### src/rtl/cronometro_pkg.sv
// cronometro_pkg: shared state encoding and default tick divider for the stopwatch chain.
// Also imported by the digit counters.
package cronometro_pkg;
   localparam logic [1:0] IDLE  = 2'b00;
   localparam logic [1:0] RUN   = 2'b01;
   localparam logic [1:0] LAP   = 2'b10;
   localparam logic [1:0] PAUSE = 2'b11;
   localparam int unsigned DIV_DEFAULT = 500000;
endpackage

### src/rtl/detector_flanco.sv
// detector_flanco: rising-edge detector for one debounced, clk-synchronous button.
// Ports: clk, reset (sync, active-low), btn (level in), flanco (combinational edge out).
// prev resets to 1, so a button held through reset release gives no edge.
module detector_flanco (
   input  logic clk,
   input  logic reset,
   input  logic btn,
   output logic flanco
);
   logic prev;
   always_ff @(posedge clk)
      prev <= !reset ? 1'b1 : btn;
   assign flanco = btn & ~prev;
endmodule

### src/rtl/control_cronometro.sv
// control_cronometro: run/lap/pause sequencer producing the centisecond tick and clear pulse.
// Ports: clk, reset (sync, active-low), btn_ss/btn_lap/btn_clr (debounced levels),
//        cnt_en (tick), cnt_clr (clear pulse), disp_hold (LAP freeze), running, state.
module control_cronometro
   import cronometro_pkg::*;
#(
   parameter int unsigned DIV = DIV_DEFAULT
) (
   input  logic       clk,
   input  logic       reset,
   input  logic       btn_ss,
   input  logic       btn_lap,
   input  logic       btn_clr,
   output logic       cnt_en,
   output logic       cnt_clr,
   output logic       disp_hold,
   output logic       running,
   output logic [1:0] state
);
   localparam int W = $clog2(DIV);
   logic         ss_e, lap_e, clr_e, clr_pulse, idle_or_pause;
   logic [1:0]   nxt;
   logic [W-1:0] pre;
   logic         wrap;

   detector_flanco u_ss  (.clk(clk), .reset(reset), .btn(btn_ss),  .flanco(ss_e));
   detector_flanco u_lap (.clk(clk), .reset(reset), .btn(btn_lap), .flanco(lap_e));
   detector_flanco u_clr (.clk(clk), .reset(reset), .btn(btn_clr), .flanco(clr_e));

   // ss outranks lap and clr; a losing edge is simply dropped
   always_comb begin
      idle_or_pause = (state == IDLE) || (state == PAUSE);
      clr_pulse     = clr_e && !ss_e && idle_or_pause;
      nxt = ss_e                     ? (idle_or_pause ? RUN : PAUSE) :
            lap_e && state == RUN    ? LAP :
            lap_e && state == LAP    ? RUN :
            clr_pulse                ? IDLE : state;
   end

   // running mirrors state RUN/LAP, so it gates the prescaler using the current state
   assign wrap = running && (pre == W'(DIV - 1));

   always_ff @(posedge clk) begin
      if (!reset) begin
         state     <= IDLE;
         running   <= 1'b0;
         disp_hold <= 1'b0;
         cnt_en    <= 1'b0;
         cnt_clr   <= 1'b0;
         pre       <= '0;
      end else begin
         state     <= nxt;
         running   <= (nxt == RUN) || (nxt == LAP);
         disp_hold <= nxt == LAP;
         cnt_en    <= wrap;
         cnt_clr   <= clr_pulse;
         pre       <= clr_pulse ? '0 : wrap ? '0 : running ? pre + 1'b1 : pre;
      end
   end
endmodule

### config.mk
export PLATFORM = asap7
export DESIGN_NAME = control_cronometro
export DESIGN_NICKNAME = d
export VERILOG_FILES = /design/src/rtl/cronometro_pkg.sv /design/src/rtl/detector_flanco.sv /design/src/rtl/control_cronometro.sv
export SDC_FILE = /design/constraint.sdc
export NUM_CORES = 1
export LEC_CHECK = 0
export BUFFER_PORTS_ARGS = -buffer_cell BUFx2_ASAP7_75t_R
export CORE_UTILIZATION = 65
export CORNER = TC
export CTS_BUF_LIST = BUFx4_ASAP7_75t_R
export CTS_CLUSTER_SIZE = 30
export DETAILED_ROUTE_END_ITERATION = 8
export GPL_ROUTABILITY_DRIVEN = 0
export HOLD_SLACK_MARGIN = 5.0
export PLACE_DENSITY = 0.87
export SETUP_SLACK_MARGIN = 10.0
export SYNTH_ARGS = -nofsm -noshare
export SYNTH_HDL_FRONTEND = slang
export SYNTH_SLANG_ARGS = --single-unit
### constraint.sdc
# times in ps, capacitances in fF
create_clock -name clk -period 650 [get_ports clk]
set_input_delay 195 -clock clk [delete_from_list [all_inputs] [get_ports clk]]
set_output_delay 195 -clock clk [all_outputs]
set_load 2 [all_outputs]
### asap7_excerpts/config.mk
# From asap7/config.mk (excerpt)
# The design's config.mk overrides what is set with ?=.
export DONT_USE_CELLS          = *x1p*_ASAP7* *xp*_ASAP7*
export DONT_USE_CELLS          += SDF* ICG*
export IO_PLACER_H             ?= M4
export IO_PLACER_V             ?= M5
export MIN_ROUTING_LAYER       ?= M2
export MIN_CLK_ROUTING_LAYER   ?= M4
export MAX_ROUTING_LAYER       ?= M7
### asap7_excerpts/tech.lef
# From asap7/lef/asap7_tech_1x_201209.lef (excerpt)
LAYER M2
  TYPE ROUTING ;
  DIRECTION HORIZONTAL ;
  WIDTH 0.018 ;
  PITCH 0.045 0.036 ;
END M2
LAYER M3
  TYPE ROUTING ;
  DIRECTION VERTICAL ;
  PITCH 0.036 ;
  WIDTH 0.018 ;
END M3
LAYER M4
  TYPE ROUTING ;
  DIRECTION HORIZONTAL ;
  PITCH 0.048 ;
  WIDTH 0.024 ;
END M4
LAYER M5
  TYPE ROUTING ;
  DIRECTION VERTICAL ;
  PITCH 0.048 ;
  WIDTH 0.024 ;
END M5
LAYER M6
  TYPE ROUTING ;
  DIRECTION HORIZONTAL ;
  PITCH 0.064 ;
  WIDTH 0.032 ;
END M6
LAYER M7
  TYPE ROUTING ;
  DIRECTION VERTICAL ;
  PITCH 0.064 ;
  WIDTH 0.032 ;
  TYPE ROUTING ;
  DIRECTION VERTICAL ;
END M7
# From asap7/lef/asap7sc7p5t_28_R_1x_220121a.lef (excerpt)
SITE asap7sc7p5t
  CLASS CORE ;
  SIZE 0.054 BY 0.270 ;
END asap7sc7p5t
### asap7_excerpts/setRC.tcl
# From asap7/setRC.tcl (excerpt)
# Resistance in kohm and capacitance in fF, per um of wire. Final timing uses extracted values instead.
set_layer_rc -layer M2 -resistance 4.62311E-02 -capacitance 1.84542E-01
set_layer_rc -layer M3 -resistance 3.63251E-02 -capacitance 1.53955E-01
set_layer_rc -layer M4 -resistance 2.03083E-02 -capacitance 1.89434E-01
set_layer_rc -layer M5 -resistance 1.93005E-02 -capacitance 1.71593E-01
set_layer_rc -layer M6 -resistance 1.18619E-02 -capacitance 1.76146E-01
set_layer_rc -layer M7 -resistance 1.25311E-02 -capacitance 1.47030E-01
set_wire_rc -signal -resistance 3.23151E-02 -capacitance 1.73323E-01
set_wire_rc -clock -resistance 5.13971E-02 -capacitance 1.44549E-01
### asap7_excerpts/cells.lib
/* An excerpt, not the whole library; the values are those that the flow read. It holds, for a
   selection of cell families, the type with the most instances after synthesis. It also covers part
   of the worst setup path after synthesis. Delay tables are given for some arcs of that path. The
   other tables are samples, cut to their first index points. Units and nominal conditions, the same
   in each file, are given once. Other cells, attributes and tables are omitted. */
/* asap7/lib/NLDM/asap7sc7p5t_INVBUF_RVT_TT_nldm_220122.lib.gz */
library (asap7sc7p5t_INVBUF_RVT_TT_nldm_211120) {
  delay_model : table_lookup;
  capacitive_load_unit (1,ff);
  leakage_power_unit : "1pW";
  time_unit : "1ps";
  voltage_unit : "1V";
  nom_temperature : 25;
  nom_voltage : 0.7;
  operating_conditions (PVT_0P7V_25C) {
    process : 1;
    temperature : 25;
    voltage : 0.7;
  }
  lu_table_template (delay_template_7x7_x1) {
    variable_1 : input_net_transition;
    variable_2 : total_output_net_capacitance;
  }
  cell (BUFx6f_ASAP7_75t_R) {
    area : 0.1458;
    pin (Y) {
      direction : output;
      function : "A";
      timing () {
        related_pin : "A";
        timing_sense : positive_unate;
        timing_type : combinational;
        cell_rise (delay_template_7x7_x1) {
          index_1 ("5, 10, 20, 40, 80, 160, 320");
          index_2 ("2.88, 5.76, 11.52, 23.04, 46.08, 92.16, 184.32");
          values ( \
            "14.6889, 17.1104, 21.3629, 29.3102, 44.8283, 75.684, 137.297", \
            "16.4199, 18.8364, 23.095, 31.0416, 46.5694, 77.4367, 139.047", \
            "19.7255, 22.1322, 26.3731, 34.3126, 49.7557, 80.5637, 142.182", \
            "24.7103, 27.1907, 31.4782, 39.4574, 54.9336, 85.8037, 147.427", \
            "31.5073, 34.1041, 38.4662, 46.4557, 61.9693, 92.7839, 154.335", \
            "40.4254, 43.3018, 47.886, 55.9021, 71.342, 102.21, 164.215", \
            "51.7087, 55.0676, 60.1395, 68.4044, 83.7605, 114.497, 176.085" \
          );
        }
      }
    }
    pin (A) {
      direction : input;
      capacitance : 1.20287;
    }
  }
  cell (INVx1_ASAP7_75t_R) {
    area : 0.04374;
    leakage_power () {
      value : 51.1588;
    }
    pin (Y) {
      direction : output;
      function : "!A";
    }
    pin (A) {
      direction : input;
      capacitance : 0.619928;
    }
  }
}
/* asap7/lib/NLDM/asap7sc7p5t_SEQ_RVT_TT_nldm_220123.lib */
library (asap7sc7p5t_SEQ_RVT_TT_nldm_220123) {
  power_lut_template (passive_power_template_7x1) {
    variable_1 : input_transition_time;
  }
  cell (DFFHQNx1_ASAP7_75t_R) {
    area : 0.2916;
    leakage_power () {
      value : 229.737;
    }
    pin (QN) {
      direction : output;
      function : "IQN";
    }
    pin (CLK) {
      direction : input;
      capacitance : 0.474736;
      internal_power () {
        when : "(!D * !QN)";
        fall_power (passive_power_template_7x1) {
          index_1 ("5, 10, 20");
          values ( \
            "0.573837, 0.570405, 0.564506" \
          );
        }
      }
    }
    pin (D) {
      direction : input;
      capacitance : 0.558822;
    }
    ff (IQN,IQNN) {
      clocked_on : "CLK";
      next_state : "!D";
    }
  }
}
/* asap7/lib/NLDM/asap7sc7p5t_SIMPLE_RVT_TT_nldm_211120.lib.gz */
library (asap7sc7p5t_SIMPLE_RVT_TT_nldm_211120) {
  lu_table_template (delay_template_7x7_x1) {
    variable_1 : input_net_transition;
    variable_2 : total_output_net_capacitance;
  }
  cell (AND2x2_ASAP7_75t_R) {
    area : 0.08748;
    pin (Y) {
      direction : output;
      function : "(A * B)";
      timing () {
        related_pin : "B";
        timing_sense : positive_unate;
        timing_type : combinational;
        cell_rise (delay_template_7x7_x1) {
          index_1 ("5, 10, 20, 40, 80, 160, 320");
          index_2 ("1.44, 2.88, 5.76, 11.52, 23.04, 46.08, 92.16");
          values ( \
            "19.3874, 22.9997, 29.2926, 41.028, 63.9819, 109.645, 200.823", \
            "21.042, 24.6474, 30.9179, 42.684, 65.5665, 111.298, 202.421", \
            "24.0901, 27.6689, 33.958, 45.7099, 68.6626, 114.338, 205.529", \
            "29.1856, 32.8519, 39.2134, 50.9233, 73.883, 119.549, 210.757", \
            "35.9253, 39.6315, 46.0417, 57.8838, 80.9535, 126.654, 217.862", \
            "44.7857, 48.6958, 55.1477, 66.9493, 90.0904, 136.087, 227.247", \
            "55.5272, 59.9823, 66.7524, 78.5316, 101.355, 147.208, 238.648" \
          );
        }
      }
    }
    pin (A) {
      direction : input;
      capacitance : 0.483326;
    }
    pin (B) {
      direction : input;
      capacitance : 0.526322;
    }
  }
  cell (OR4x1_ASAP7_75t_R) {
    area : 0.10206;
    leakage_power () {
      value : 88.8269;
    }
    pin (Y) {
      direction : output;
      function : "(A) + (B) + (C) + (D)";
    }
    pin (A) {
      direction : input;
      capacitance : 0.596175;
    }
    pin (B) {
      direction : input;
      capacitance : 0.551855;
    }
    pin (C) {
      direction : input;
      capacitance : 0.547777;
    }
    pin (D) {
      direction : input;
      capacitance : 0.567232;
    }
  }
}
# Word-level counts from Yosys, hierarchy flattened
# Cells that the tools add are included.
# totals
reg_bits,28
inputBits,5
out_inout_bits,6
wordCells,38
# classes
n_addsub,1
eq_ne,6
n_mux,5
bitwise_logic,7
reduce_logical,10
# op_table
operator,n
19-bit by 1-bit adder with 19-bit output (second input constant),1
19-bit == test (second input constant),1
2-bit two-way mux,5
2-bit == test (second input constant),3
1-bit logical AND,5
2-bit by 1-bit == test with 1-bit output (second input constant),2
1-bit NOT,4
1-bit AND,3
3-bit OR reduction,1
2-bit zero test,1
1-bit logical OR,2
1-bit zero test,1

# Depth between registers and ports, before layout
# logic_depth
word_depth,11
ltp_mapped,6
depth_no_buf,4

# Cells and area by module
# From an unflattened synthesis, not the netlist that was laid out.
# hier_totals
cells_unflattened,129
hier_area_um2,18.517
# by_module_without_submodules
mod,instances,cells_each,area_each_um2,seq_area_each_um2
control_cronometro,1,117,16.592,7.290
detector_flanco,3,4,0.642,0.292

# Least setup slack after synthesis
# Ideal clock, no wire load.
# synth_path
kind,input to register
from,input port btn_ss
to,register pre[3]
setup_time_ps,20.1
t_arrival_ps,336.1
required_ps,629.9
setup_slack_ps,293.7
cell_stages,5
path_buffers,1
cell_sequence,AND2x2 -> OA31x2 -> OA31x2 -> BUFx6f -> AND3x2
# synth_between
elab_chain_len,5
# synth_rtl
element,line,rtl
start: declaration,control_cronometro.sv:11,"input logic btn_ss,"
1-bit AND,detector_flanco.sv:13,assign flanco = btn & ~prev;
1-bit zero test,control_cronometro.sv:33,clr_pulse = clr_e && !ss_e && idle_or_pause;
1-bit logical AND (2 in series),control_cronometro.sv:33,
3-bit OR reduction (no line),n/a,
end signal: assignment,control_cronometro.sv:57,pre <= clr_pulse ? '0 : wrap ? '0 : running ? pre + 1'b1 : pre;
end: declaration,control_cronometro.sv:23,logic [W-1:0] pre;
# Every way passes these cells.
# A chain may end at the register's enable or synchronous reset.

# Final worst setup path
# layout_path
from,register state[1]
to,output port state[1]
# layout_rtl
element,line,rtl
start: declaration,control_cronometro.sv:18,output logic [1:0] state
start signal: assignment,control_cronometro.sv:52,state <= nxt;
# No word-level cell between the ends.

# Cells and area after synthesis, for the excerpt's cell types
# synth_cells_by_type
cell_type,n,area_um2
DFFHQNx1,28,8.165
INVx1,16,0.700
OR4x1,11,1.123
AND2x2,2,0.175
BUFx6f,1,0.146
types not in the excerpt (20),85,9.564
all cells,143,19.873

# Worst setup path after synthesis, arc by arc
# Ideal clock, no wire load.
# synth_launch
kind,input to register
port_arrival_ps,195.0
# synth_path_arcs
cell_type,arc,edge_in_out,input_slew_ps,fanout,load_cap_fF,cell_delay_ps,out_arrival_ps
AND2x2,B to Y,rise to rise,0.0,5,3.25,22.2,217.2
OA31x2,A3 to Y,rise to rise,19.6,3,1.68,29.9,247.1
OA31x2,B1 to Y,rise to rise,14.7,8,4.03,37.1,284.2
BUFx6f,A to Y,rise to rise,24.5,10,7.12,24.3,308.5
AND3x2,B to Y,rise to rise,15.0,1,0.56,27.6,336.1
# synth_capture
t_arrival_ps,336.1
required_ps,629.9
setup_slack_ps,293.7

==> flow_summary.json <==
{
  "cp_data_required_time_ps": 455,
  "setup_viol": 0,
  "drt_wl_total_um": 287,
  "ant_nets": 0,
  "syn_to_final_growth_pct": 8.141,
  "rsz0062_at_grt": "false",
  "holdBufCountCts": 0,
  "cts_setup_buffers": 0,
  "vias_per_cell": 6.668,
  "leakagePower_uw": 0.01831,
  "rows": 20,
  "hold_path_class": "reg -> reg",
  "die_x_um": 7.529,
  "fillers": 152,
  "numClockSinks": 28,
  "die-area_um2": 56.69,
  "cts.clk_slew.worst_paths_ps": 28,
  "status": "finished clean",
  "start_util_pct": 67.48,
  "cp.arrival_ps": 187,
  "layout_common_cells": "DFFHQNx1, INVx1, OR4x1",
  "multi_input_area_um2": 10.37,
  "final-hold-violation-count": 0,
  "io_buffers": 10,
  "startpoint_type": "flop",
  "synth_cell_types": 25,
  "io_pins": 11,
  "syn_avg_cell_area_um2": 0.1390,
  "slew_headroom_pct": 59.16,
  "mostFrequentLayoutCell": "DFFHQNx1",
  "drt_iter0_drc": 74,
  "core_area_um2": 29.45,
  "stdcell_area_um2": 21.49,
  "cts_buffers": 3,
  "ir_drop_v": 0.002418,
  "grt_pass1_vias": 1161,
  "tightest_slew_ps": 130.7,
  "routedWlPerCell_um": 1.511,
  "clk_path_buf_depth": 2,
  "critPathMaxFanout": 5,
  "cellPowerDensity_mw_per_mm2": 3891,
  "cts_root_buffer": "BUFx4",
  "grt_pass1_wl_um": 506,
  "min_period_ps": 382.0,
  "ys_ff_latch": 28,
  "cts_tree": "built",
  "n_antenna_cell": 0,
  "fin_nets": 156,
  "syn-cell-area_um2": 19.87,
  "fp.dieH_um": 7.529,
  "vias": 1267,
  "htree_levels": 1,
  "clk_latency_ps": 55,
  "grt_max_degree": 18,
  "regArea_um2": 8.165,
  "drc": 0,
  "fin_skew_ps": 2.886,
  "dpl_cell_area_um2": 21.13,
  "grtUsageTotal_pct": 6.545,
  "fmax_ghz": 2.618,
  "ys_seq_area_share_pct": 41.09,
  "maxCapViolCount": 0,
  "drive_gt1_share_pct": 35.33,
  "finalSetupTns_ps": 0,
  "hpwl_um": 218.4,
  "crit_path_end_kind": "output pin",
  "ys_warn_count": 1,
  "finalCritPeriodShare_pct": 58.78,
  "syn-num-nets": 148,
  "netlist_instances": 143,
  "overflow": 0,
  "critPathKind": "reg -> out",
  "cts_resized": 0,
  "dr.pass1.iters": 2,
  "maxSlewViolCount": 0
}
-- through the flow --
step / std cells / power (uW) / hold WS, ps / setup slack (ps) / utilization, %
floorplan: 143 / 61.18 / 66.58 / 293.7 / -
global placement: 186 / 62.02 / 69.51 / 265.8 / 71.73
detailed placement: 186 / 62.23 / 69.40 / 262.1 / 71.73
CTS: 190 / 83.90 / 69.07 / 269.7 / 72.97
global route: 190 / 85.44 / 71.62 / 263.9 / 72.97
finish: 190 / 83.62 / 69.75 / 268.0 / 72.97
-- synthesized netlist by cell type --
library cell   n  share of area [%]
DFFHQNx1      28                 41
INVx1         16                3.5
OR4x1         11                5.6
NAND2x1       10                4.4
OA211x2       10                5.9
OR3x1          9                4.0
OAI21x1        8                4.7
AND3x2         7                3.6
OR2x2          6                2.6
NOR2x1         5                2.2
BUFx3          4                1.8
OR5x1          4                2.3
AND2x4         3                2.2
AND3x1         3                1.3
AO31x2         3                3.5
XOR2x2         3                2.4
AND2x2         2               0.88
BUFx2          2               0.73
OA31x2         2                2.2
XNOR2x2        2                1.6
AO21x1         1               0.44
AOI211x1       1               0.88
BUFx6f         1               0.73
NOR3x1         1               0.81
OA21x2         1               0.51
-- state kept, by name (all words and copies together) (netlist names) --
signal and flops:
pre 19, u_lap.prev 1, u_clr.prev 1, cnt_clr 1
running 1, state 2, cnt_en 1, u_ss.prev 1
disp_hold 1
-- worst max-delay path, stage by stage (launching register included) --
cell and delay (ps):
DFFHQNx1 71, INVx1 32, BUFx2 29
-- path summary, 6_finish.rpt --
path	startpoint	end	slack, ps	depth (start not counted)
worst min register to register	pre[4]	pre[4]	70	2
worst max register to register	pre[0]	pre[16]	359	4
worst min-delay path	pre[4]	pre[4]	70	2
worst max-delay path	state[1]	state[1]	268	2
-- metal layers --
metal	global-route usage, %	wire [um]
M2	16.55	120
M3	11.97	138
M4	1.725	21
M5	1.982	7
M6	0	0
M7	0	0
-- layout make-up --
| class | instances | share of cell area [%] |
|---|---|---|
| Clock inverter | 1 | 0.2714 |
| Inverter | 16 | 3.256 |
| Multi-Input combinational cell | 92 | 48.24 |
| Tap cell | 40 | 5.427 |
| Clock buffer | 3 | 1.425 |
| Timing Repair Buffer | 10 | 3.392 |
| Sequential cell | 28 | 37.99 |
-- logic make-up after synthesis --
logic type / share of synthesized area (%)
buf+inv: 6.750
compound gates: 18.12
xor+xnor: 4.035
flops: 41.09
simple gates: 30.01
-- report_power, final --
part           internal [uW]  switching (uW)  total [uW]
clock network           8.86            14.8        23.6
logic                   3.52            3.27        6.80
registers               51.8            1.40        53.2
(Power assumes the default switching activity.)
